The PDK used here is ASAP7 with modified .lib files: the timing, capacitance and power values were changed, while the .lef, .gds and wire RC files are unchanged. All results below are for the modified .lib, and differ from what the original PDK gives.

[src/rtl/freq_gate_counter.sv]
// freq_gate_counter: counts rising edges of an asynchronous sensor square wave
// over gate windows delimited by gate_tick, and publishes the count of each
// completed window with a one-cycle count_valid pulse.
// Optional build macro GLITCH_FILTER_EN inserts a FILT_LEN-cycle stability
// filter between the synchroniser and the edge detector.
module freq_gate_counter #(
  parameter int CNT_W       = 16,
  parameter int SYNC_STAGES = 2,
  parameter int FILT_LEN    = 4
) (
  input  logic             clk_100MHz,
  input  logic             reset,
  input  logic             gate_tick,
  input  logic             enable,
  input  logic             sig_in,
  output logic [CNT_W-1:0] count_out,
  output logic             count_valid,
  output logic             overflow,
  output logic             busy
);

  typedef enum logic [1:0] {
    S_IDLE  = 2'd0,
    S_ARM   = 2'd1,
    S_COUNT = 2'd2
  } state_e;

  localparam logic [CNT_W-1:0] CNT_MAX = {CNT_W{1'b1}};

  // Saturating add of a single-bit increment: never wraps past CNT_MAX.
  function automatic logic [CNT_W-1:0] sat_inc(input logic [CNT_W-1:0] a, input logic inc);
    if (inc && (a != CNT_MAX)) begin
      sat_inc = a + CNT_W'(1);
    end else begin
      sat_inc = a;
    end
  endfunction

  logic [SYNC_STAGES-1:0] sync_q, sync_d;
  logic                   level_s;
  logic                   prev_q, prev_d;
  logic                   edge_s;

  state_e                 state_q, state_d;
  logic [CNT_W-1:0]       acc_q, acc_d;
  logic                   sat_q, sat_d;
  logic [CNT_W-1:0]       count_q, count_d;
  logic                   ovf_q, ovf_d;
  logic                   valid_q, valid_d;
  logic                   busy_q, busy_d;

  // Shift the raw sensor level through the synchroniser chain.
  always_comb begin
    sync_d = {sync_q[SYNC_STAGES-2:0], sig_in};
  end

`ifdef GLITCH_FILTER_EN
  localparam int FC_W = (FILT_LEN > 2) ? $clog2(FILT_LEN) : 1;

  logic            filt_q, filt_d;
  logic [FC_W-1:0] fcnt_q, fcnt_d;

  // Follow the synchronised level only after it has differed for FILT_LEN cycles.
  always_comb begin
    filt_d = filt_q;
    fcnt_d = '0;
    if (sync_q[SYNC_STAGES-1] != filt_q) begin
      if (fcnt_q == FC_W'(FILT_LEN - 1)) begin
        filt_d = ~filt_q;
        fcnt_d = '0;
      end else begin
        fcnt_d = fcnt_q + FC_W'(1);
      end
    end else begin
      fcnt_d = '0;
    end
  end

  // Filter state registers.
  always_ff @(posedge clk_100MHz or negedge reset) begin
    if (!reset) begin
      filt_q <= 1'b0;
      fcnt_q <= '0;
    end else begin
      filt_q <= filt_d;
      fcnt_q <= fcnt_d;
    end
  end

  assign level_s = filt_q;
`else
  assign level_s = sync_q[SYNC_STAGES-1];
`endif

  // Rising-edge detection on the conditioned level.
  always_comb begin
    prev_d = level_s;
    edge_s = level_s & ~prev_q;
  end

  // Window FSM: accumulate edges in COUNT, publish and restart on each gate_tick.
  always_comb begin
    state_d = state_q;
    acc_d   = acc_q;
    sat_d   = sat_q;
    count_d = count_q;
    ovf_d   = ovf_q;
    valid_d = 1'b0;
    case (state_q)
      S_IDLE: begin
        acc_d = '0;
        sat_d = 1'b0;
        if (enable) begin
          state_d = S_ARM;
        end else begin
          state_d = S_IDLE;
        end
      end
      S_ARM: begin
        acc_d = '0;
        sat_d = 1'b0;
        if (!enable) begin
          state_d = S_IDLE;
        end else if (gate_tick) begin
          state_d = S_COUNT;
        end else begin
          state_d = S_ARM;
        end
      end
      S_COUNT: begin
        if (!enable) begin
          // Abandon the window; published results stay as they were.
          state_d = S_IDLE;
          acc_d   = '0;
          sat_d   = 1'b0;
        end else if (gate_tick) begin
          // A coincident edge belongs to the closing window.
          count_d = sat_inc(acc_q, edge_s);
          ovf_d   = sat_q | (edge_s & (acc_q == CNT_MAX));
          valid_d = 1'b1;
          acc_d   = '0;
          sat_d   = 1'b0;
        end else if (edge_s) begin
          if (acc_q == CNT_MAX) begin
            sat_d = 1'b1;
          end else begin
            acc_d = acc_q + CNT_W'(1);
          end
        end else begin
          acc_d = acc_q;
        end
      end
      default: begin
        state_d = S_IDLE;
        acc_d   = '0;
        sat_d   = 1'b0;
      end
    endcase
    busy_d = (state_d == S_COUNT);
  end

  // Conditioning, FSM and output registers.
  always_ff @(posedge clk_100MHz or negedge reset) begin
    if (!reset) begin
      sync_q  <= '0;
      prev_q  <= 1'b0;
      state_q <= S_IDLE;
      acc_q   <= '0;
      sat_q   <= 1'b0;
      count_q <= '0;
      ovf_q   <= 1'b0;
      valid_q <= 1'b0;
      busy_q  <= 1'b0;
    end else begin
      sync_q  <= sync_d;
      prev_q  <= prev_d;
      state_q <= state_d;
      acc_q   <= acc_d;
      sat_q   <= sat_d;
      count_q <= count_d;
      ovf_q   <= ovf_d;
      valid_q <= valid_d;
      busy_q  <= busy_d;
    end
  end

  assign count_out   = count_q;
  assign count_valid = valid_q;
  assign overflow    = ovf_q;
  assign busy        = busy_q;

endmodule

[config.mk]
export PLATFORM = asap7
export DESIGN_NAME = freq_gate_counter
export DESIGN_NICKNAME = d
export VERILOG_FILES = /design/src/rtl/freq_gate_counter.sv
export SDC_FILE = /design/constraint.sdc
export NUM_CORES = 1
export LEC_CHECK = 0
export BUFFER_PORTS_ARGS = -buffer_cell BUFx2_ASAP7_75t_R
export CAP_MARGIN = 10
export CORE_AREA = 1.2 1.2 8.3 8.5
export CORNER = TC
export CTS_CLUSTER_DIAMETER = 25
export CTS_CLUSTER_SIZE = 28
export DETAILED_ROUTE_END_ITERATION = 10
export DIE_AREA = 0 0 9.5 9.7
export MAX_ROUTING_LAYER = M5
export PLACE_DENSITY = 0.81
export SYNTH_ARGS = -nofsm -noshare
export SYNTH_HDL_FRONTEND = slang
export SYNTH_SLANG_ARGS = --single-unit
export TC_NLDM_LIB_FILES = /design/modified/asap7sc7p5t_AO_RVT_TT_nldm_211120.lib /design/modified/asap7sc7p5t_INVBUF_RVT_TT_nldm_220122.lib /design/modified/asap7sc7p5t_OA_RVT_TT_nldm_211120.lib /design/modified/asap7sc7p5t_SIMPLE_RVT_TT_nldm_211120.lib /design/modified/asap7sc7p5t_SEQ_RVT_TT_nldm_220123.lib
[constraint.sdc]
# times in ps, capacitances in fF
create_clock -name clk_100MHz -period 326 [get_ports clk_100MHz]
set_input_delay 48.9 -clock clk_100MHz [delete_from_list [all_inputs] [get_ports clk_100MHz]]
set_output_delay 48.9 -clock clk_100MHz [all_outputs]
set_load 5 [all_outputs]
[asap7_excerpts/config.mk]
# Some lines of asap7/config.mk
# The design's config.mk overrides what is set with ?=.
export DONT_USE_CELLS          = *x1p*_ASAP7* *xp*_ASAP7*
export DONT_USE_CELLS          += SDF* ICG*
export IO_PLACER_H             ?= M4
export IO_PLACER_V             ?= M5
export MIN_ROUTING_LAYER       ?= M2
export MIN_CLK_ROUTING_LAYER   ?= M4
export MAX_ROUTING_LAYER       ?= M7
[asap7_excerpts/tech.lef]
# Some lines of asap7/lef/asap7_tech_1x_201209.lef
LAYER M1
  TYPE ROUTING ;
  DIRECTION VERTICAL ;
  PITCH 0.036 ;
  WIDTH 0.018 ;
END M1
LAYER M2
  TYPE ROUTING ;
  DIRECTION HORIZONTAL ;
  WIDTH 0.018 ;
  PITCH 0.045 0.036 ;
END M2
LAYER M3
  TYPE ROUTING ;
  DIRECTION VERTICAL ;
  PITCH 0.036 ;
  WIDTH 0.018 ;
END M3
LAYER M4
  TYPE ROUTING ;
  DIRECTION HORIZONTAL ;
  PITCH 0.048 ;
  WIDTH 0.024 ;
END M4
LAYER M5
  TYPE ROUTING ;
  DIRECTION VERTICAL ;
  PITCH 0.048 ;
  WIDTH 0.024 ;
END M5
LAYER M6
  TYPE ROUTING ;
  DIRECTION HORIZONTAL ;
  PITCH 0.064 ;
  WIDTH 0.032 ;
END M6
LAYER M7
  TYPE ROUTING ;
  DIRECTION VERTICAL ;
  PITCH 0.064 ;
  WIDTH 0.032 ;
  TYPE ROUTING ;
  DIRECTION VERTICAL ;
END M7
# Some lines of asap7/lef/asap7sc7p5t_28_R_1x_220121a.lef
SITE asap7sc7p5t
  CLASS CORE ;
  SIZE 0.054 BY 0.270 ;
END asap7sc7p5t
[asap7_excerpts/setRC.tcl]
# Some lines of asap7/setRC.tcl
# Resistance in kohm and capacitance in fF, per um of wire. Final timing uses extracted values instead.
set_layer_rc -layer M2 -resistance 4.62311E-02 -capacitance 1.84542E-01
set_layer_rc -layer M3 -resistance 3.63251E-02 -capacitance 1.53955E-01
set_layer_rc -layer M4 -resistance 2.03083E-02 -capacitance 1.89434E-01
set_layer_rc -layer M5 -resistance 1.93005E-02 -capacitance 1.71593E-01
set_layer_rc -layer M6 -resistance 1.18619E-02 -capacitance 1.76146E-01
set_layer_rc -layer M7 -resistance 1.25311E-02 -capacitance 1.47030E-01
set_wire_rc -signal -resistance 3.23151E-02 -capacitance 1.73323E-01
set_wire_rc -clock -resistance 5.13971E-02 -capacitance 1.44549E-01
[asap7_excerpts/modified/cells.lib]
/* Modified .lib (not the original ASAP7 values) */
/* An excerpt, not the whole library; the values are the modified ones that the flow read. It holds,
   for a selection of cell families, the type with the most total area after synthesis of the first
   run. Some cells of the worst setup path after synthesis of the first run are included. Some of
   that path's arcs have their delay table, with only the index points near the path's slews and
   loads. The other tables are samples, cut to their first index points. Units and nominal
   conditions, the same in each file, are given once. Everything else is left out. */
/* /design/modified/asap7sc7p5t_AO_RVT_TT_nldm_211120.lib (modified) */
library (asap7sc7p5t_AO_RVT_TT_nldm_211120) {
  delay_model : table_lookup;
  capacitive_load_unit (1,ff);
  leakage_power_unit : "1pW";
  time_unit : "1ps";
  voltage_unit : "1V";
  nom_voltage : 0.7;
  lu_table_template (delay_template_7x7_x1) {
    variable_1 : input_net_transition;
    variable_2 : total_output_net_capacitance;
  }
  cell (AO21x1_ASAP7_75t_R) {
    area : 0.08748;
    leakage_power () {
      value : 224.466;
    }
    pin (Y) {
      direction : output;
      function : "(A1 * A2) + (B)";
      timing () {
        related_pin : "A1";
        timing_sense : positive_unate;
        timing_type : combinational;
        cell_rise (delay_template_7x7_x1) {
          index_1 ("5, 10, 20");
          index_2 ("0.72, 1.44");
          values ( \
            "11.1068, 13.2868", \
            "11.8448, 14.0237", \
            "13.2005, 15.3817" \
          );
        }
      }
    }
    pin (A1) {
      direction : input;
      capacitance : 0.633868;
      rise_capacitance : 0.633868;
      fall_capacitance : 0.624126;
    }
    pin (A2) {
      direction : input;
      capacitance : 0.649823;
      rise_capacitance : 0.649823;
      fall_capacitance : 0.649355;
    }
    pin (B) {
      direction : input;
      capacitance : 0.65064;
      rise_capacitance : 0.643541;
      fall_capacitance : 0.65064;
    }
  }
}
/* /design/modified/asap7sc7p5t_INVBUF_RVT_TT_nldm_220122.lib (modified) */
library (asap7sc7p5t_INVBUF_RVT_TT_nldm_211120) {
  lu_table_template (delay_template_7x7_x1) {
    variable_1 : input_net_transition;
    variable_2 : total_output_net_capacitance;
  }
  cell (BUFx2_ASAP7_75t_R) {
    area : 0.0729;
    leakage_power () {
      value : 233.288;
    }
    pin (Y) {
      direction : output;
      function : "A";
      timing () {
        related_pin : "A";
        timing_sense : positive_unate;
        timing_type : combinational;
        cell_rise (delay_template_7x7_x1) {
          index_1 ("5, 10, 20");
          index_2 ("1.44, 2.88, 5.76");
          values ( \
            "13.3685, 15.9859, 20.7024", \
            "14.7718, 17.3342, 22.1371", \
            "17.322, 19.9017, 24.5974" \
          );
        }
      }
    }
    pin (A) {
      direction : input;
      capacitance : 0.528936;
      rise_capacitance : 0.528936;
      fall_capacitance : 0.528888;
    }
  }
  cell (INVx1_ASAP7_75t_R) {
    area : 0.04374;
    leakage_power () {
      value : 69.0644;
    }
    pin (Y) {
      direction : output;
      function : "!A";
      timing () {
        related_pin : "A";
        timing_sense : negative_unate;
        timing_type : combinational;
        cell_rise (delay_template_7x7_x1) {
          index_1 ("5, 10");
          index_2 ("0.72, 1.44");
          values ( \
            "4.62779, 6.59364", \
            "5.82857, 7.78265" \
          );
        }
      }
    }
    pin (A) {
      direction : input;
      capacitance : 0.849301;
      rise_capacitance : 0.849301;
      fall_capacitance : 0.848916;
    }
  }
}
/* /design/modified/asap7sc7p5t_OA_RVT_TT_nldm_211120.lib (modified) */
library (asap7sc7p5t_OA_RVT_TT_nldm_211120) {
  lu_table_template (delay_template_7x7_x1) {
    variable_1 : input_net_transition;
    variable_2 : total_output_net_capacitance;
  }
  cell (OA21x2_ASAP7_75t_R) {
    area : 0.10206;
    leakage_power () {
      value : 293.406;
    }
    pin (Y) {
      direction : output;
      function : "(A1 * B) + (A2 * B)";
      timing () {
        related_pin : "A1";
        timing_sense : positive_unate;
        timing_type : combinational;
        cell_rise (delay_template_7x7_x1) {
          index_1 ("5, 10, 20");
          index_2 ("1.44, 2.88, 5.76");
          values ( \
            "11.7795, 13.8391, 17.4138", \
            "12.6289, 14.6871, 18.2573", \
            "14.4776, 16.5045, 20.081" \
          );
        }
      }
    }
    pin (A1) {
      direction : input;
      capacitance : 0.693355;
      rise_capacitance : 0.683931;
      fall_capacitance : 0.693355;
    }
    pin (A2) {
      direction : input;
      capacitance : 0.731114;
      rise_capacitance : 0.729905;
      fall_capacitance : 0.731114;
    }
    pin (B) {
      direction : input;
      capacitance : 0.715817;
      rise_capacitance : 0.715817;
      fall_capacitance : 0.706389;
    }
  }
}
/* /design/modified/asap7sc7p5t_SIMPLE_RVT_TT_nldm_211120.lib (modified) */
library (asap7sc7p5t_SIMPLE_RVT_TT_nldm_211120) {
  lu_table_template (delay_template_7x7_x1) {
    variable_1 : input_net_transition;
    variable_2 : total_output_net_capacitance;
  }
  power_lut_template (power_template_7x7_x1) {
    variable_1 : input_transition_time;
    variable_2 : total_output_net_capacitance;
  }
  cell (AND2x2_ASAP7_75t_R) {
    area : 0.08748;
    leakage_power () {
      value : 208.203;
    }
    pin (Y) {
      direction : output;
      function : "(A * B)";
      timing () {
        related_pin : "A";
        timing_sense : positive_unate;
        timing_type : combinational;
        cell_rise (delay_template_7x7_x1) {
          index_1 ("5, 10, 20");
          index_2 ("1.44, 2.88");
          values ( \
            "13.1465, 15.5707", \
            "13.9659, 16.3828", \
            "15.5278, 17.9405" \
          );
        }
      }
      internal_power () {
        related_pin : "B";
        rise_power (power_template_7x7_x1) {
          index_1 ("5, 10");
          index_2 ("1.44, 2.88");
          values ( \
            "0.315175, 0.329443", \
            "0.309087, 0.323199" \
          );
        }
      }
    }
    pin (A) {
      direction : input;
      capacitance : 0.483326;
      rise_capacitance : 0.483326;
      fall_capacitance : 0.470103;
    }
    pin (B) {
      direction : input;
      capacitance : 0.526322;
      rise_capacitance : 0.526025;
      fall_capacitance : 0.526322;
    }
  }
  cell (NAND2x1_ASAP7_75t_R) {
    area : 0.08748;
    leakage_power () {
      value : 117.694;
    }
    pin (Y) {
      direction : output;
      function : "(!A) + (!B)";
    }
    pin (A) {
      direction : input;
      capacitance : 1.16842;
      rise_capacitance : 1.16842;
      fall_capacitance : 1.12569;
    }
    pin (B) {
      direction : input;
      capacitance : 1.16859;
      rise_capacitance : 1.16683;
      fall_capacitance : 1.16859;
    }
  }
  cell (NAND2x2_ASAP7_75t_R) {
    area : 0.1458;
    pin (Y) {
      direction : output;
      function : "(!A) + (!B)";
      timing () {
        related_pin : "A";
        timing_sense : negative_unate;
        timing_type : combinational;
        cell_rise (delay_template_7x7_x1) {
          index_1 ("10, 20, 40");
          index_2 ("1.44, 2.88");
          values ( \
            "10.8014, 13.4966", \
            "14.0815, 16.821", \
            "19.0714, 22.7551" \
          );
        }
      }
    }
    pin (A) {
      direction : input;
      capacitance : 2.26802;
      rise_capacitance : 2.26802;
      fall_capacitance : 2.1801;
    }
    pin (B) {
      direction : input;
      capacitance : 2.40663;
      rise_capacitance : 2.40501;
      fall_capacitance : 2.40663;
    }
  }
  cell (NOR2x1_ASAP7_75t_R) {
    area : 0.08748;
    leakage_power () {
      value : 90.2691;
    }
    pin (Y) {
      direction : output;
      function : "(!A * !B)";
      timing () {
        related_pin : "A";
        timing_sense : negative_unate;
        timing_type : combinational;
        cell_rise (delay_template_7x7_x1) {
          index_1 ("5, 10, 20");
          index_2 ("0.72, 1.44, 2.88");
          values ( \
            "6.83716, 8.90402, 12.9758", \
            "7.94484, 10.028, 14.1209", \
            "9.70351, 12.0216, 16.1364" \
          );
        }
      }
      internal_power () {
        related_pin : "B";
        rise_power (power_template_7x7_x1) {
          index_1 ("5, 10");
          index_2 ("0.72, 1.44, 2.88");
          values ( \
            "0.431073, 0.439521, 0.445592", \
            "0.417406, 0.430406, 0.434012" \
          );
        }
      }
    }
    pin (A) {
      direction : input;
      capacitance : 1.45197;
      rise_capacitance : 1.39743;
      fall_capacitance : 1.45197;
    }
    pin (B) {
      direction : input;
      capacitance : 1.47491;
      rise_capacitance : 1.47491;
      fall_capacitance : 1.47133;
    }
  }
  cell (OR3x1_ASAP7_75t_R) {
    area : 0.08748;
    leakage_power () {
      value : 177.816;
    }
    pin (Y) {
      direction : output;
      function : "(A) + (B) + (C)";
    }
    pin (A) {
      direction : input;
      capacitance : 0.632915;
      rise_capacitance : 0.632915;
      fall_capacitance : 0.630671;
    }
    pin (B) {
      direction : input;
      capacitance : 0.591776;
      rise_capacitance : 0.579665;
      fall_capacitance : 0.591776;
    }
    pin (C) {
      direction : input;
      capacitance : 0.592082;
      rise_capacitance : 0.578841;
      fall_capacitance : 0.592082;
    }
  }
  cell (OR4x1_ASAP7_75t_R) {
    area : 0.10206;
    pin (Y) {
      direction : output;
      function : "(A) + (B) + (C) + (D)";
      timing () {
        related_pin : "D";
        timing_sense : positive_unate;
        timing_type : combinational;
        cell_fall (delay_template_7x7_x1) {
          index_1 ("20, 40");
          index_2 ("1.44, 2.88, 5.76, 11.52");
          values ( \
            "37.0839, 42.6915, 52.08, 68.833", \
            "39.9741, 45.5534, 54.939, 71.6877" \
          );
        }
      }
    }
    pin (A) {
      direction : input;
      capacitance : 0.637907;
      rise_capacitance : 0.637907;
      fall_capacitance : 0.633973;
    }
    pin (B) {
      direction : input;
      capacitance : 0.590485;
      rise_capacitance : 0.578949;
      fall_capacitance : 0.590485;
    }
    pin (C) {
      direction : input;
      capacitance : 0.586121;
      rise_capacitance : 0.574621;
      fall_capacitance : 0.586121;
    }
    pin (D) {
      direction : input;
      capacitance : 0.606938;
      rise_capacitance : 0.593627;
      fall_capacitance : 0.606938;
    }
  }
  cell (OR4x2_ASAP7_75t_R) {
    area : 0.11664;
    pin (Y) {
      direction : output;
      function : "(A) + (B) + (C) + (D)";
      timing () {
        related_pin : "D";
        timing_sense : positive_unate;
        timing_type : combinational;
        cell_fall (delay_template_7x7_x1) {
          index_1 ("10, 20, 40");
          index_2 ("1.44, 2.88, 5.76");
          values ( \
            "39.5118, 43.5213, 49.8195", \
            "41.0943, 45.0911, 51.4013", \
            "43.9524, 47.9596, 54.2488" \
          );
        }
      }
    }
    pin (A) {
      direction : input;
      capacitance : 0.63585;
      rise_capacitance : 0.63585;
      fall_capacitance : 0.634764;
    }
    pin (B) {
      direction : input;
      capacitance : 0.590187;
      rise_capacitance : 0.577648;
      fall_capacitance : 0.590187;
    }
    pin (C) {
      direction : input;
      capacitance : 0.586707;
      rise_capacitance : 0.574531;
      fall_capacitance : 0.586707;
    }
    pin (D) {
      direction : input;
      capacitance : 0.60534;
      rise_capacitance : 0.592175;
      fall_capacitance : 0.60534;
    }
  }
  cell (TIEHIx1_ASAP7_75t_R) {
    area : 0.04374;
    leakage_power () {
      value : 1.40293;
    }
    pin (H) {
      direction : output;
      function : "1";
    }
  }
  cell (XOR2x2_ASAP7_75t_R) {
    area : 0.16038;
    leakage_power () {
      value : 291.94;
    }
    pin (Y) {
      direction : output;
      function : "(A * !B) + (!A * B)";
      timing () {
        related_pin : "A";
        timing_sense : positive_unate;
        timing_type : combinational;
        when : "!B";
        cell_rise (delay_template_7x7_x1) {
          index_1 ("5, 10, 20");
          index_2 ("1.44, 2.88");
          values ( \
            "11.8706, 13.8838", \
            "12.4923, 14.5041", \
            "13.6449, 15.6473" \
          );
        }
      }
    }
    pin (A) {
      direction : input;
      capacitance : 0.920837;
      rise_capacitance : 0.839147;
      fall_capacitance : 0.920837;
    }
    pin (B) {
      direction : input;
      capacitance : 0.972031;
      rise_capacitance : 0.972031;
      fall_capacitance : 0.964337;
    }
  }
}
/* /design/modified/asap7sc7p5t_SEQ_RVT_TT_nldm_220123.lib (modified) */
library (asap7sc7p5t_SEQ_RVT_TT_nldm_220123) {
  lu_table_template (delay_template_7x7) {
    variable_1 : input_net_transition;
    variable_2 : total_output_net_capacitance;
  }
  power_lut_template (passive_power_template_7x1) {
    variable_1 : input_transition_time;
  }
  cell (DFFASRHQNx1_ASAP7_75t_R) {
    area : 0.37908;
    leakage_power () {
      value : 354.923;
    }
    pin (QN) {
      direction : output;
      function : "IQN";
      timing () {
        related_pin : "CLK";
        timing_sense : non_unate;
        timing_type : rising_edge;
        cell_fall (delay_template_7x7) {
          index_1 ("5, 10");
          index_2 ("2.88, 5.76");
          values ( \
            "40.3297, 48.3872", \
            "41.3672, 49.4247" \
          );
        }
      }
    }
    pin (CLK) {
      direction : input;
      capacitance : 0.481415;
      rise_capacitance : 0.481415;
      fall_capacitance : 0.47954;
      internal_power () {
        when : "(!D * !RESETN * !SETN * !QN)";
        rise_power (passive_power_template_7x1) {
          index_1 ("5, 10");
          values ( \
            "0.267014, 0.264108" \
          );
        }
      }
    }
    pin (D) {
      direction : input;
      capacitance : 0.584146;
      rise_capacitance : 0.584146;
      fall_capacitance : 0.581105;
    }
    pin (RESETN) {
      direction : input;
      capacitance : 0.769382;
      rise_capacitance : 0.769382;
      fall_capacitance : 0.766817;
    }
    pin (SETN) {
      direction : input;
      capacitance : 1.12263;
      rise_capacitance : 1.12033;
      fall_capacitance : 1.12263;
    }
    ff (IQN,IQNN) {
      clear : "!SETN";
      clocked_on : "CLK";
      next_state : "!D";
      preset : "!RESETN";
    }
  }
}
The following results are with the modified .lib, not the original.
==> Word-level counts from Yosys, hierarchy flattened <==
Cells that the tools add are included.
{ "word_totals": {"ff_bits": 41, "in_bits": 5, "out_inout_bits": 19, "elab_cells": 46} }
{ "op_classes": {"add_sub_neg": 1, "eq_ne": 8, "muxes": 19, "n_bitwise": 4, "n_reduce_logical": 5} }
{ "op_table": {"columns": ["operator", "count"], "rows": [
  ["2-to-1 mux 16 bit", 6],
  ["adder 16 x 1 -> 16 bit, second input constant", 1],
  ["equality test 16 bit, second input constant", 1],
  ["inequality test 16 bit, second input constant", 1],
  ["inequality test 4 bit, second input constant", 3],
  ["2-to-1 mux 1 bit", 9],
  ["2-to-1 mux 2 bit", 3],
  ["case mux 2 bit (3 select lines)", 1],
  ["equality test 2 bit, second input constant", 2],
  ["AND reduction 2 bit", 2],
  ["AND reduction 3 bit", 1],
  ["bitwise AND 1 bit", 2],
  ["equality test 2 x 1 -> 1 bit, second input constant", 1],
  ["zero test 2 bit", 1],
  ["logical AND 1 bit", 1],
  ["NOT 1 bit", 1],
  ["bitwise OR 1 bit", 1]
]} }

==> Depth between registers and ports, before layout <==
Gate-level depths: netlist of the first run.
{ "logic_depth": {"depth_word": 6, "mapped_depth": 6, "depth_no_buf": 5} }

==> Worst setup path before layout of the first run <==
OpenSTA, ideal clock, no wires.
{ "synth_timing": {"path_type": "register -> register", "startpoint": "register acc_q[0]", "endpoint": "register count_q[15] (netlist: count_out[15])", "setup_time_ps": 11.6, "t_arrival_ps": 238.7, "required_ps": 314.4, "path_slack_ps": 75.7, "path_stages_with_launch": 6, "n_path_buf": 0, "synth_period_minus_slack_ps": 250.3, "cell_sequence": "DFFASRHQNx1 -> OR4x2 -> OR4x1 -> OR4x2 -> OR4x2 -> NAND2x2"} }
{ "synth_via": {"elab_chain_len": 3, "elab_cells_between_ends": 4, "cone_classes": "1 x add/sub; 1 x eq/ne; 1 x mux; 1 x reduce/logical"} }
{ "synth_rtl": {"columns": ["element", "line", "text"], "rows": [
  ["from (decl)", "45", "logic [CNT_W-1:0] acc_q, acc_d;"],
  ["from (signal assigned)", "168", "acc_q <= '0;"],
  ["from (signal assigned)", "178", "acc_q <= acc_d;"],
  ["parallel branches: the longest is 2 deep, another holds adder 16 x 1 -> 16 bit", null, null],
  ["2-to-1 mux 16 bit (*)", "32", "if (inc && (a != CNT_MAX)) begin"],
  ["to (signal assigned)", "180", "count_q <= count_d;"],
  ["to (decl)", "47", "logic [CNT_W-1:0] count_q, count_d;"]
]} }
Every way passes the cells marked *.
A chain may end at the register's enable or synchronous reset.

==> Final worst setup path of the first run <==
Ends and elaborated chain as after synthesis.

==> Cells and area after synthesis of the first run, for the excerpt's cell types <==
{ "synth_cell_usage": {"columns": ["cell_type", "count", "area_um2"], "rows": [
  ["DFFASRHQNx1", 40, 15.163],
  ["NOR2x1", 17, 1.487],
  ["AND2x2", 15, 1.312],
  ["AO21x1", 15, 1.312],
  ["INVx1", 29, 1.268],
  ["XOR2x2", 7, 1.123],
  ["OR3x1", 7, 0.612],
  ["OR4x2", 5, 0.583],
  ["OR4x1", 5, 0.510],
  ["BUFx2", 5, 0.364],
  ["OA21x2", 3, 0.306],
  ["NAND2x1", 2, 0.175],
  ["NAND2x2", 1, 0.146],
  ["TIEHIx1", 1, 0.044],
  ["other types (13)", 30, 3.660],
  ["total", 182, 28.066]
]} }

==> Worst setup path after synthesis of the first run, arc by arc <==
OpenSTA, ideal clock, no wires.
{ "synth_path_start": {"path_type": "register -> register", "launch_clock_arrival_ps": 0.0} }
{ "synth_arcs": {"columns": ["cell_type", "pins", "edge_in_out", "in_slew_ps", "fanout", "load_fF", "cell_delay_ps"], "rows": [
  ["DFFASRHQNx1", "CLK -> QN", "rise -> fall", 0.0, 5, 4.15, 42.9],
  ["OR4x2", "D -> Y", "fall -> fall", 27.8, 5, 4.38, 49.5],
  ["OR4x1", "D -> Y", "fall -> fall", 23.7, 5, 3.59, 45.5],
  ["OR4x2", "D -> Y", "fall -> fall", 28.3, 4, 2.89, 46.3],
  ["OR4x2", "D -> Y", "fall -> fall", 19.3, 1, 2.18, 43.0],
  ["NAND2x2", "A -> Y", "fall -> rise", 17.0, 1, 0.58, 11.5]
]} }
{ "synth_path_end": {"t_arrival_ps": 238.7, "required_ps": 314.4, "path_slack_ps": 75.7} }

The following results are with the modified .lib, not the original.
==> results, run 1 <==
- Summed over all nets, wire length on M4 after detailed routing comes to 32 um.
- Once detailed placement completed, the half-perimeter wirelength came to 317.6 um.
- The XOR/XNOR share of the synthesized area is 6.286%.
- Counting tap cells, the placed design contains a total of 292 instances.
- The smallest clock period supported by the final layout is computed as 263.6 ps.
- The critical path arrival is 292 ps.
- The peak supply drop is 2.351 mV.
- The final global-route overflow total is 0.
- The clock net in this run drives a total of 40 sinks.
- The post-synthesis instance area is 28.07 um2.
- The H-tree was split into 2 levels.
- At the end of routability-driven placement, the weighted congestion stood at 0.5319.
- The global-route wire length before repair is 750 um.
- The area of the core is 49.28 um2.
- Setup violations remaining at the end of the flow were counted as 0.
- During placement, the flow inserted port buffers numbering 23.
- The chip height is 9.700 um.
- The clock tree root driver cell is BUFx2_ASAP7_75t_R.
- For this run, the register share of the synthesized area comes to 54.03%.
- The category of the worst setup path launch point is a flip-flop.
- The first routing iteration left 16 violations.
- Once detail routing completed, the nets flagged for antenna violations numbered 0.
- The relative area change from synthesis to final layout is 18.44%.
- The routed length on M2 is 163 um.
- The number of warnings issued by yosys is 1.
- The worst-case setup slack after placement is 69.40 ps.
- The critical path class is reg -> reg.
- The transition time at the pin with the least slew margin is 145.1 ps.
- The later pin in the worst-skew pair is clocked with a latency of 41 ps.
- After the flow finishes, the layout carries non-filler instances totaling 299.
- The count of cells resized by post-cts repair is 0.
- The sum of negative setup slack is 0 ps.
- The worst setup path is captured at a flip-flop.
- At the worst endpoint, the required time is 355 ps.
- The width of the die is 9.500 um.
- The tool flagged a number of max-cap violations equal to 0.
- The via density per instance is 5.923.
- The flow ran to the end, and the final reports show no timing, DRC or antenna violations.
- The final setup slack of the worst path is 62.41 ps.
- The largest family of logic cells by synthesized area is simple AND/OR/NAND/NOR gates.
- The DRC violation count after routing is 0.
- Summing the areas of all fa, ha and maj instances in the mapped netlist gives 0% of the synthesized area.
- The post-CTS setup buffer count is 0.
- Across every metal layer, demand over resource in global routing totals 8.127%.
- The routed wire length is 440 um.
- The final number of hold-violating endpoints is 0.
- Derived from the worst setup path, the maximum achievable clock frequency is 3.794 GHz.
- The tightest min-delay check is of the in -> reg type.
- The number of global-route vias before repair came to 1710.
- After detailed routing, the average wire length per cell comes to 1.472 um.
- The final setup skew is 4.609 ps.
- The synthesized netlist devotes 24.31% of its cell area to simple gates.
- The maximum clock insertion buffer count is 2.
- 24 I/O pins were placed.
- In this run the tightest slew margin relative to its limit is 54.67%.
- Across all hold checks on the routed design, the worst slack comes to 8.885 ps.
- The final layout contains 252 nets.
- The M3 layer wire length in the routed design is 229 um.
- The reg2reg setup slack is 62 ps.
- Entering global routing, the biggest net connects 41 pins.
- Dividing the synthesized area by the synthesized cell count gives 0.1542 um2.
- The number of vias after detailed routing is 1771.
- The dominant synthesized flop cell is DFFASRHQNx1_ASAP7_75t_R.
- The final cycle utilization of the critical path is 80.86%.
- The number of standard cells after synthesis is 182.
- Power spread over the standard cell area amounts to 11200 nW/um2.
- The count of state elements after synthesis is 40.
- Clock-pin slew was measured on the worst setup and hold paths at 29 ps.
- The floorplan has 26 rows.
- The number of hold-repair buffers added at the cts stage is 0.
- For this run, asynchronously set or reset flops after synthesis account for 100.0%.
- Setup repair after global routing left no endpoint under its margin.
- The first-pass detailed-route iteration total is 2.
- TritonCTS created 5 clock buffers.
- For this configuration, the core starts out at a cell density of 56.95%.
- The standby leakage power is 0.02912 uW.
- The number of diodes is 0.
- The largest fanout on the critical path is 5.
- The post-synthesis compound-gate area fraction is 9.403%.
- The final count of pins violating max slew is 0.
- The TritonCTS clock tree is built.
- The distinct cell type count of the synthesized netlist is 27.
- The fraction of layout instances using a drive strength above 1 is 28.74%.
- The die area is 92.15 um2.
## cell type report
| type | instances | area [um2] |
|---|---|---|
| inverters | 29 | 1.268 |
| fillers | 276 | 16.04 |
| clock buffers | 6 | 0.4374 |
| tie cells | 40 | 1.750 |
| multi-input cells | 107 | 11.23 |
| repair buffers | 24 | 1.823 |
| well taps | 52 | 1.516 |
| clock inverters | 1 | 0.05832 |
| flip-flops and latches | 40 | 15.16 |
## worst paths after layout
path,start,to,depth (start not counted)
setup / recovery,acc_q[0],count_out[15],5
hold / removal,sig_in,sync_q[0],1
setup reg to reg,acc_q[0],count_out[15],5
hold reg to reg,sync_q[0],sync_q[1],1
max in group asynchronous,reset,acc_q[10],1
min in group asynchronous,reset,count_out[0],1
## cells by family (layout without fill, tap and decap cells)
kind of cell              count (synthesis)  in the layout
and+or+nand+nor                          70             70
DFF                                      40             40
buffers and inverters                    34             60
AOI/OAI and AO/OA                        26             26
xor gates and xnor gates                 11             11
other                                     1             40
## critical path, stage by stage, from the launching register on
cell and delay, ps:
DFFASRHQNx1_ASAP7_75t_R 50, OR4x2_ASAP7_75t_R 51, OR4x1_ASAP7_75t_R 47, OR4x2_ASAP7_75t_R 48
OR4x2_ASAP7_75t_R 43, NAND2x2_ASAP7_75t_R 12
## cells in the mapped netlist, drive strengths merged (2+ instances only)
cell type	n	share of area, %
AND3	6	1.9
NOR2	17	5.3
BUF	5	1.3
DFFASRHQN	40	54
OR3	7	2.2
OAI21	2	0.83
OR2	3	0.94
OA21	3	1.1
OR5	2	0.88
AO21	15	4.7
XNOR2	4	2.3
XOR2	7	4.0
NAND2	3	1.1
AND4	2	0.73
INV	29	4.5
AND2	15	4.7
OR4	10	3.9
AOI21	3	1.2
NOR3	4	2.3
## routing by layer
metal / up-vias / global-route usage (%) / share of wire, %
M1: 678 / - / -
M2: 984 / 12.89 / 37
M3: 91 / 13.11 / 52
M4: 18 / 2.103 / 7.3
M5: 0 / 2.266 / 3.4
M6: 0 / - / 0
M7: - / - / 0
## placed cells by master, fill, tap and decap left out
cell                      n
AOI21x1_ASAP7_75t_R       3
XOR2x2_ASAP7_75t_R        7
AO21x1_ASAP7_75t_R       15
AOI211x1_ASAP7_75t_R      1
NOR2x1_ASAP7_75t_R       17
AND3x1_ASAP7_75t_R        6
AND5x1_ASAP7_75t_R        1
OR5x1_ASAP7_75t_R         1
XNOR2x2_ASAP7_75t_R       4
AND4x1_ASAP7_75t_R        2
INVx1_ASAP7_75t_R        29
OR4x1_ASAP7_75t_R         5
DFFASRHQNx1_ASAP7_75t_R  40
OR5x2_ASAP7_75t_R         1
OA21x2_ASAP7_75t_R        3
OR2x2_ASAP7_75t_R         3
BUFx6f_ASAP7_75t_R        1
NAND2x2_ASAP7_75t_R       1
BUFx2_ASAP7_75t_R        29
AND2x2_ASAP7_75t_R       15
OR3x1_ASAP7_75t_R         7
OAI21x1_ASAP7_75t_R       2
NOR3x1_ASAP7_75t_R        4
TIEHIx1_ASAP7_75t_R      40
OAI22x1_ASAP7_75t_R       1
OA211x2_ASAP7_75t_R       1
NAND2x1_ASAP7_75t_R       2
OR4x2_ASAP7_75t_R         5
INVx2_ASAP7_75t_R         1
## sequential cells by signal, indices dropped and copies added, names as in the netlist
| register | flops |
|---|---|
| acc_q | 16 |
| count_out | 16 |
| sync_q | 2 |
| busy | 1 |
| count_valid | 1 |
| overflow | 1 |
| prev_q | 1 |
| sat_q | 1 |
| state_q | 1 |
## report_power, final
part | leakage, uW | switching (uW) | internal (uW)
Sequential | 0.00779 | 20.1 | 133
Combinational | 0.0206 | 70.2 | 70.6
Clock | 0.000769 | 45.7 | 32.6
Total | 0.0291 | 136 | 236
## through the flow
| step | power (uW) | utilization [%] | area (um2) |
|---|---|---|---|
| floorplan | 254.6 | - | 29.77 |
| global placement | 296.9 | 66.45 | 32.75 |
| detailed placement | 298.2 | 66.45 | 32.75 |
| CTS | 374.5 | 67.46 | 33.24 |
| global route | 384.7 | 67.46 | 33.24 |
| finish | 372.4 | 67.46 | 33.24 |
No activity file was read; power rests on OpenSTA's default activity.
==> inputs of run 2 (changes only) <==
--- a/config.mk
+++ b/config.mk
@@ -5,16 +5,17 @@
 export SDC_FILE = /design/constraint.sdc
 export NUM_CORES = 1
 export LEC_CHECK = 0
+export ABC_AREA = 1
 export BUFFER_PORTS_ARGS = -buffer_cell BUFx2_ASAP7_75t_R
 export CAP_MARGIN = 10
-export CORE_AREA = 1.2 1.2 8.3 8.5
+export CORE_AREA = 1.2 1.2 9.2 9.4
 export CORNER = TC
 export CTS_CLUSTER_DIAMETER = 25
 export CTS_CLUSTER_SIZE = 28
 export DETAILED_ROUTE_END_ITERATION = 10
-export DIE_AREA = 0 0 9.5 9.7
+export DIE_AREA = 0 0 10.4 10.6
 export MAX_ROUTING_LAYER = M5
-export PLACE_DENSITY = 0.81
+export PLACE_DENSITY = 0.78
 export SYNTH_ARGS = -nofsm -noshare
 export SYNTH_HDL_FRONTEND = slang
 export SYNTH_SLANG_ARGS = --single-unit
==> constraint.sdc (replaced) <==
# times in ps, capacitances in fF
create_clock -name clk_100MHz -period 219 [get_ports clk_100MHz]
set_input_delay 32.85 -clock clk_100MHz [delete_from_list [all_inputs] [get_ports clk_100MHz]]
set_output_delay 32.85 -clock clk_100MHz [all_outputs]
set_load 5 [all_outputs]
The following results are with the modified .lib, not the original.
==> run 2 against run 1 <==
Compared with the run above: final cell count grew 16%; first-iteration DRC count shrank 81%; flip-flop and latch count is the same; combinational power shrank 68%; sequential power shrank 16%; clock skew grew 0.22 ps; clock-buffer cell count is the same; global-route usage shrank 0.70 points; register-to-register slack lost 32 ps; setup slack lost 32 ps; clock power grew 56%; largest cell class unchanged; highest routed layer unchanged.
==> results, run 2 <==
- Result of the run: finished clean (unchanged).
- Top cells by instance count after synthesis: DFFASRHQNx1_ASAP7_75t_R (40), NOR2x1_ASAP7_75t_R (33), INVx1_ASAP7_75t_R (27) (was DFFASRHQNx1_ASAP7_75t_R (40), INVx1_ASAP7_75t_R (29), NOR2x1_ASAP7_75t_R (17)).
- The count of state elements after synthesis is 40 (unchanged).
- Commonest cells after routing, fill and taps aside: DFFASRHQNx1_ASAP7_75t_R (40), TIEHIx1_ASAP7_75t_R (40), NOR2x1_ASAP7_75t_R (33) (was DFFASRHQNx1_ASAP7_75t_R (40), TIEHIx1_ASAP7_75t_R (40), INVx1_ASAP7_75t_R (29), BUFx2_ASAP7_75t_R (29), NOR2x1_ASAP7_75t_R (17)).
- The final setup slack of the worst path is 30.19 ps (was 62.41 ps).
- The number of input and output port buffers inserted came to 23 (unchanged).
- The chip height came to 10.60 um (was 9.700 um).
- The count of cells resized by post-cts repair came to 0 (unchanged).
- The startpoint of the most critical hold path is gate_tick (was sig_in).
- The number of clock buffers inserted by TritonCTS came to 5 (unchanged).
- The routed length per instance is 1.356 um (was 1.472 um).
- The fraction of layout instances using a drive strength above 1 is 28.97% (was 28.74%).
- The number of diodes is 0 (unchanged).
- The mean area per synthesized cell is 0.1466 um2 (was 0.1542 um2).
- The cell type with the largest total area after synthesis is DFFASRHQNx1_ASAP7_75t_R (unchanged).
- The number of global-route vias before repair was 1937 (was 1710).
- The clock transition at the register clock pins on the worst setup and hold paths after CTS is 31 ps (was 29 ps).
- The overall routing resource usage is 7.429% (was 8.127%).
- The total cell area at the placement stage is 37.08 um2 (was 32.75 um2).
- The first-pass detailed-route iteration total came to 3 (was 2).
- The largest family of logic cells by synthesized area is simple AND/OR/NAND/NOR gates (unchanged).
- The routability congestion estimate from global placement is 0.5879 (was 0.5319).
- The internal power consumption is 193.5 uW (was 236.3 uW).
- The final count of pins violating max slew came to 0 (unchanged).
- The worst hold slack across all endpoints came to 7.018 ps (was 8.885 ps).
- The number of placement rows came to 29 (was 26).
- The count of cells along the worst register-to-register path was 8 (was 5).
- The final number of hold-violating endpoints is 0 (unchanged).
- The proportion of netlist area held by the largest area contributor came to 45.96% (was 54.03%).
- The largest net degree at the start of global routing is 41 (unchanged).
- The switching power of the nets is 102.8 uW (was 136.1 uW).
- The worst-case headroom to the max-slew limit is 56.50% (was 54.67%).
- The category of the worst setup path launch point was a flip-flop (unchanged).
- The clock share of power is 41.3% (was 21.0%).
- The worst min-delay path category is in -> reg (unchanged).
- Setup repair after global routing missed its margin: no (unchanged).
- The XOR/XNOR share of the synthesized area is 5.347% (was 6.286%).
- The number of DRC markers in iteration 0 is 3 (was 16).
- The dominant synthesized flop cell is DFFASRHQNx1_ASAP7_75t_R (unchanged).
- The largest fanout on the critical path is 9 (was 5).
- The clock sink total is 40 (unchanged).
- The number of standard cells after synthesis is 225 (was 182).
- The startpoint of the worst-slack reg-to-reg timing path is acc_q[3] (was acc_q[0]).
- The routed wire length is 472 um (was 440 um).
- The relative contribution of sequential cells to total power came to 43.6% (was 41.2%).
- The TritonCTS clock tree is built (unchanged).
- Dominant cells by area after synthesis: DFFASRHQNx1_ASAP7_75t_R (46%), NOR2x1_ASAP7_75t_R (8.7%), OAI21x1_ASAP7_75t_R (8.1%), NAND2x1_ASAP7_75t_R (6.1%), AND2x2_ASAP7_75t_R (4.8%) (was DFFASRHQNx1_ASAP7_75t_R (54%), NOR2x1_ASAP7_75t_R (5.3%), AND2x2_ASAP7_75t_R (4.7%), AO21x1_ASAP7_75t_R (4.7%), INVx1_ASAP7_75t_R (4.5%)).
- The proportion of power drawn by combinational gates is 15.1% (was 37.8%).
- The critical path class is reg -> reg (unchanged).
- The kind of end point of the critical path was a flip-flop (unchanged).
- The peak supply drop is 2.624 mV (was 2.351 mV).
- The arithmetic-cell share of the synthesized area counting full adders, half adders and majority gates was 0% (unchanged).
- The final critical-path required period was 188.8 ps (was 263.6 ps).
- The number of vias after detailed routing is 1919 (was 1771).
- The post-CTS setup buffer count is 0 (unchanged).
- The final setup skew is 4.827 ps (was 4.609 ps).
- The number of warnings issued by yosys is 1 (unchanged).
- The die area is 110.2 um2 (was 92.15 um2).
- The post-detailed-placement half-perimeter wirelength is 366.9 um (was 317.6 um).
- The wire length on M4 is 22 um (was 32 um).
- The DRC violation count after routing is 0 (unchanged).
- The maximum level of the CTS H-tree is 2 (unchanged).
- The M3 layer wire length in the routed design is 241 um (was 229 um).
- The number of hold-repair buffers added at the cts stage is 1 (was 0).
- The width of the die is 10.40 um (was 9.500 um).
- The final global-route overflow total is 0 (unchanged).
- The final core utilization is 60.78% (was 67.46%).
- The portion of the post-synthesis area used by sequential elements is 45.96% (was 54.03%).
- The share of async-settable or async-resettable flops after synthesis is 100.0% (unchanged).
- The number of nets still failing antenna checks after routing is 0 (unchanged).
- The relative area change from synthesis to final layout is 14.49% (was 18.44%).
- The via density per instance is 5.514 (was 5.923).
- The count of cells along the worst hold path is 2 (was 1).
- The most frequently used cell type in the post-synthesis netlist is DFFASRHQNx1_ASAP7_75t_R (unchanged).
- The required time of the critical path is 249 ps (was 355 ps).
- The worst-case setup slack after placement is 36.58 ps (was 69.40 ps).
- The area of the core is 62.15 um2 (was 49.28 um2).
- The simple-gate area share of the yosys netlist is 27.66% (was 24.31%).
- The cell area after layout is 37.78 um2 (was 33.24 um2).
- The critical path arrival is 219 ps (was 292 ps).
- The number of setup violations in the final report is 0 (unchanged).
- The final cycle utilization of the critical path is 86.21% (was 80.86%).
- The total power per unit cell area is 7845 nW/um2 (was 11200 nW/um2).
- The standby leakage power was 0.03842 uW (was 0.02912 uW).
- The number of ports placed on the die boundary is 24 (unchanged).
- The number of maximum-capacitance constraint violations is 0 (unchanged).
- The maximum clock insertion buffer count came to 2 (unchanged).
- The routed length on M2 was 193 um (was 163 um).
- The fill cell total of the finished layout is 346 (was 276).
- The switching fraction of total power is 34.69% (was 36.54%).
- The maximum frequency from static timing analysis is 5.296 GHz (was 3.794 GHz).
- The source of the critical timing path is acc_q[3] (was acc_q[0]).
- The reg2reg setup slack is 30 ps (was 62 ps).
- The distinct cell type count of the synthesized netlist is 24 (was 27).
- The sum of negative setup slack is 0 ps (unchanged).
- The post-synthesis instance area is 33.00 um2 (was 28.07 um2).
- The net count reported at finish is 294 (was 252).
- The clock tree root driver cell is BUFx2_ASAP7_75t_R (unchanged).
- The post-synthesis compound-gate area fraction is 12.46% (was 9.403%).
- The transition time at the pin with the least slew margin is 139.2 ps (was 145.1 ps).
- The initial cell density of the core is 53.09% (was 56.95%).
- The global-route wire length before repair came to 833 um (was 750 um).
- The clock insertion delay at the later pin of the skew report came to 42 ps (was 41 ps).
## run 2: power by group through the flow
| stage | registers [uW] | clock network, uW | logic, uW |
|---|---|---|---|
| CTS | 129 | 124 | 44.4 |
| global route | 129 | 130 | 47.1 |
| finish | 129 | 122 | 44.7 |
| global placement | 133 | 0 | 43.6 |
| floorplan | 133 | 0 | 33.3 |
| detailed placement | 134 | 0 | 44.0 |
## run 2: cell type report
type                    count  area (um2)  area share [%]
flip-flops and latches     40       15.16           40.14
multi-input cells         143       15.00           39.71
repair buffers             30       2.318           6.137
tie cells                  40       1.750           4.631
well taps                  58       1.691           4.477
inverters                  29       1.298           3.435
clock buffers               6      0.4374           1.158
clock inverters             2      0.1166          0.3088
## run 2: metrics by stage
step           power, uW  cells
5_1_grt            306.3    348
4_1_cts            297.8    347
6_report           296.3    348
3_3_place_gp       177.1    338
3_5_place_dp       177.5    338
2_1_floorplan      166.7    264
## run 2: worst max-delay path: stages, from the launching register on
cell and delay (ps):
DFFASRHQNx1_ASAP7_75t_R 58, NOR2x2_ASAP7_75t_R 13, AND2x4_ASAP7_75t_R 15, AND2x4_ASAP7_75t_R 15
AOI21x1_ASAP7_75t_R 13, BUFx3_ASAP7_75t_R 28, OAI21x1_ASAP7_75t_R 8, AND2x2_ASAP7_75t_R 15
NOR2x1_ASAP7_75t_R 7
## run 2: cells by family after synthesis
kind of cell / after synthesis
simple gates: 96
buf+inv: 41
xor+xnor: 11
compound gates: 36
flops: 40
other cells: 1
## run 2: final timing paths
check                               endpoint
min in group asynchronous       count_out[3]
worst max register to register     acc_q[10]
worst max-delay path               acc_q[10]
worst min register to register     sync_q[1]
max in group asynchronous       count_out[9]
worst min-delay path             count_valid
## run 2: metal layers
| layer | vias to the layer above | part of all wire [%] | track usage (%) |
|---|---|---|---|
| M7 | - | 0 | - |
| M6 | 0 | 0 | - |
| M5 | 0 | 3.0 | 1.831 |
| M4 | 16 | 4.7 | 1.660 |
| M3 | 66 | 51 | 12.15 |
| M2 | 1067 | 41 | 12.07 |
| M1 | 770 | - | - |
==> inputs of run 3 (changes only) <==
--- a/config.mk
+++ b/config.mk
@@ -6,16 +6,17 @@
 export NUM_CORES = 1
 export LEC_CHECK = 0
 export ABC_AREA = 1
+export ABC_CLOCK_PERIOD_IN_PS = 205
 export BUFFER_PORTS_ARGS = -buffer_cell BUFx2_ASAP7_75t_R
 export CAP_MARGIN = 10
-export CORE_AREA = 1.2 1.2 9.2 9.4
+export CORE_AREA = 1.2 1.2 8.8 9
 export CORNER = TC
 export CTS_CLUSTER_DIAMETER = 25
 export CTS_CLUSTER_SIZE = 28
 export DETAILED_ROUTE_END_ITERATION = 10
-export DIE_AREA = 0 0 10.4 10.6
+export DIE_AREA = 0 0 10 10.2
 export MAX_ROUTING_LAYER = M5
-export PLACE_DENSITY = 0.78
+export PLACE_DENSITY = 0.82
 export SYNTH_ARGS = -nofsm -noshare
 export SYNTH_HDL_FRONTEND = slang
 export SYNTH_SLANG_ARGS = --single-unit
==> constraint.sdc (replaced) <==
# times in ps, capacitances in fF
create_clock -name clk_100MHz -period 205 [get_ports clk_100MHz]
set_input_delay 30.75 -clock clk_100MHz [delete_from_list [all_inputs] [get_ports clk_100MHz]]
set_output_delay 30.75 -clock clk_100MHz [all_outputs]
set_load 5 [all_outputs]
The following results are with the modified .lib, not the original.
==> run 3 against run 2 <==
Compared with the run above: die area is 7.5% lower; global-route usage is 0.70 points higher; first-iteration DRC count grew to 7.0 times the previous value; critical path type unchanged.
==> results, run 3 (synthesized netlist as in run 2, its figures left out) <==
- Result of the run: finished clean (unchanged).
- The routed wire length is 479 um (was 472 um).
- The final cycle utilization of the critical path came to 92.51% (was 86.21%).
- The slowest library cell on the worst path was DFFASRHQNx1_ASAP7_75t_R (unchanged).
- The worst-case setup slack after placement is 20.52 ps (was 36.58 ps).
- The combined buffer and inverter count along the critical path is 1 (unchanged).
- The final setup slack of the worst path is 15.35 ps (was 30.19 ps).
- The number of setup violations in the final report is 0 (unchanged).
- The clock tree root driver cell is BUFx2_ASAP7_75t_R (unchanged).
- The count of cells resized by post-cts repair was 0 (unchanged).
- The number of nets still failing antenna checks after routing was 0 (unchanged).
- The overall routing resource usage is 8.129% (was 7.429%).
- The number of diodes is 0 (unchanged).
- The relative area change from synthesis to final layout is 15.77% (was 14.49%).
- The global-route wire length before repair was 817 um (was 833 um).
- The final count of pins violating max slew is 0 (unchanged).
- The number of maximum-capacitance constraint violations is 0 (unchanged).
- The required time of the critical path is 242 ps (was 249 ps).
- The largest fanout on the critical path came to 10 (was 9).
- The number of clock buffers inserted by TritonCTS was 5 (unchanged).
- The DRC violation count after routing is 0 (unchanged).
- The worst-case headroom to the max-slew limit is 54.21% (was 56.50%).
- The critical path class is reg -> reg (unchanged).
- The via density per instance was 5.460 (was 5.514).
- The net count reported at finish was 299 (was 294).
- The standby leakage power came to 0.04079 uW (was 0.03842 uW).
- The routed length per instance is 1.369 um (was 1.356 um).
- The first-pass detailed-route iteration total is 2 (was 3).
- The final setup skew is 5.270 ps (was 4.827 ps).
- The post-detailed-placement half-perimeter wirelength came to 378.6 um (was 366.9 um).
- The routability congestion estimate from global placement is 0.5791 (was 0.5879).
- Commonest cells after routing, fill and taps aside: DFFASRHQNx1_ASAP7_75t_R (40), TIEHIx1_ASAP7_75t_R (40), NOR2x1_ASAP7_75t_R (33) (unchanged).
- The largest net degree at the start of global routing came to 41 (unchanged).
- The post-CTS setup buffer count was 0 (unchanged).
- The fraction of layout instances using a drive strength above 1 is 29.93% (was 28.97%).
- The final critical-path required period was 189.6 ps (was 188.8 ps).
- The sum of negative setup slack came to 0 ps (unchanged).
- The peak supply drop is 3.096 mV (was 2.624 mV).
- The largest stage delay on the critical path is 50 ps (was 58 ps).
- Setup repair after global routing missed its margin: no (unchanged).
- The critical path arrival is 227 ps (was 219 ps).
- The maximum frequency from static timing analysis was 5.273 GHz (was 5.296 GHz).
- The clock transition at the register clock pins on the worst setup and hold paths after CTS is 31 ps (about the same).
- The maximum level of the CTS H-tree is 2 (unchanged).
- The initial cell density of the core is 58.15% (was 53.09%).
- The final global-route overflow total is 0 (unchanged).
- The number of input and output port buffers inserted was 23 (unchanged).
- Critical path, cell by cell: NOR2x2, AND2x4, AND2x4, AOI21x1, BUFx6f, NOR2x1, AOI21x1, NOR2x1 (was NOR2x2, AND2x4, AND2x4, AOI21x1, BUFx3, OAI21x1, AND2x2, NOR2x1).
- The category of the worst setup path launch point was a flip-flop (unchanged).
- The chip height is 10.20 um (was 10.60 um).
- The transition time at the pin with the least slew margin came to 146.5 ps (was 139.2 ps).
- The number of global-route vias before repair is 1852 (was 1937).
- The kind of end point of the critical path is a flip-flop (unchanged).
- The number of ports placed on the die boundary came to 24 (unchanged).
- The clock sink total was 40 (unchanged).
- The gate family responsible for the most delay along the worst path is simple AND/OR/NAND/NOR gates (unchanged).
- The area of the core is 56.75 um2 (was 62.15 um2).
- The TritonCTS clock tree is built (unchanged).
- The width of the die is 10 um (was 10.40 um).
- The maximum clock insertion buffer count is 2 (unchanged).
- The worst min-delay path category is in -> reg (unchanged).
- The number of placement rows came to 28 (was 29).
- The number of hold-repair buffers added at the cts stage is 1 (unchanged).
- The total power per unit cell area was 8084 nW/um2 (was 7845 nW/um2).
- The number of vias after detailed routing was 1911 (was 1919).
- The number of DRC markers in iteration 0 was 21 (was 3).
- The final number of hold-violating endpoints is 0 (unchanged).
- The die area is 102.0 um2 (was 110.2 um2).
- The clock insertion delay at the later pin of the skew report is 42 ps (about the same).
run 3: where the power goes:
part           switching [uW]  leakage, uW  internal (uW)  total, uW
Sequential               2.19      0.00711            136        138
Clock                    77.2     0.000721           45.8        123
Combinational            30.2       0.0330           17.5       47.8
Total                     110       0.0408            199        309
run 3: routing by layer:
layer  up-vias  wire [um]  track usage, %
M6           0          0               -
M3          58        246           12.80
M4          15         24           2.110
M5           0         15           1.997
M7           -          0               -
M1         779          -               -
M2        1059        192           13.47
run 3: path summary, 6_finish.rpt:
path	startpoint	slack, ps	cells after the start	to
worst max-delay path	acc_q[0]	15	8	acc_q[13]
worst min-delay path	gate_tick	4	2	count_valid
worst max register to register	acc_q[0]	15	8	acc_q[13]
worst min register to register	sync_q[0]	27	1	sync_q[1]
max in group asynchronous	reset	153	1	acc_q[10]
min in group asynchronous	reset	16	1	count_out[2]
run 3: cell type report:
| class | count | area (um2) |
|---|---|---|
| flip-flops and latches | 40 | 15.16 |
| clock buffers | 5 | 0.3645 |
| multi-input cells | 143 | 15.00 |
| clock inverters | 2 | 0.1166 |
| inverters | 29 | 1.298 |
| repair buffers | 35 | 2.872 |
| well taps | 56 | 1.633 |
| fillers | 318 | 18.55 |
| tie cells | 40 | 1.750 |
run 3: worst reg2reg max path, delay by kind of cell, from the launching register on:
| family | cells | stage delay, ps |
|---|---|---|
| simple gates | 5 | 69 |
| buf+inv | 1 | 27 |
| compound gates | 2 | 39 |
| flops | 1 | 50 |
run 3: stage by stage:
step | utilization (%) | std cells | power, uW | hold slack (ps) | cell area [um2]
floorplan | - | 264 | 178.0 | 18.05 | 34.70
global placement | 66.21 | 341 | 189.3 | 28.65 | 37.57
detailed placement | 66.21 | 341 | 189.5 | 28.76 | 37.57
CTS | 67.19 | 349 | 308.4 | 1.354 | 38.13
global route | 67.32 | 350 | 319.0 | 3.006 | 38.20
finish | 67.32 | 350 | 308.8 | 4.495 | 38.20
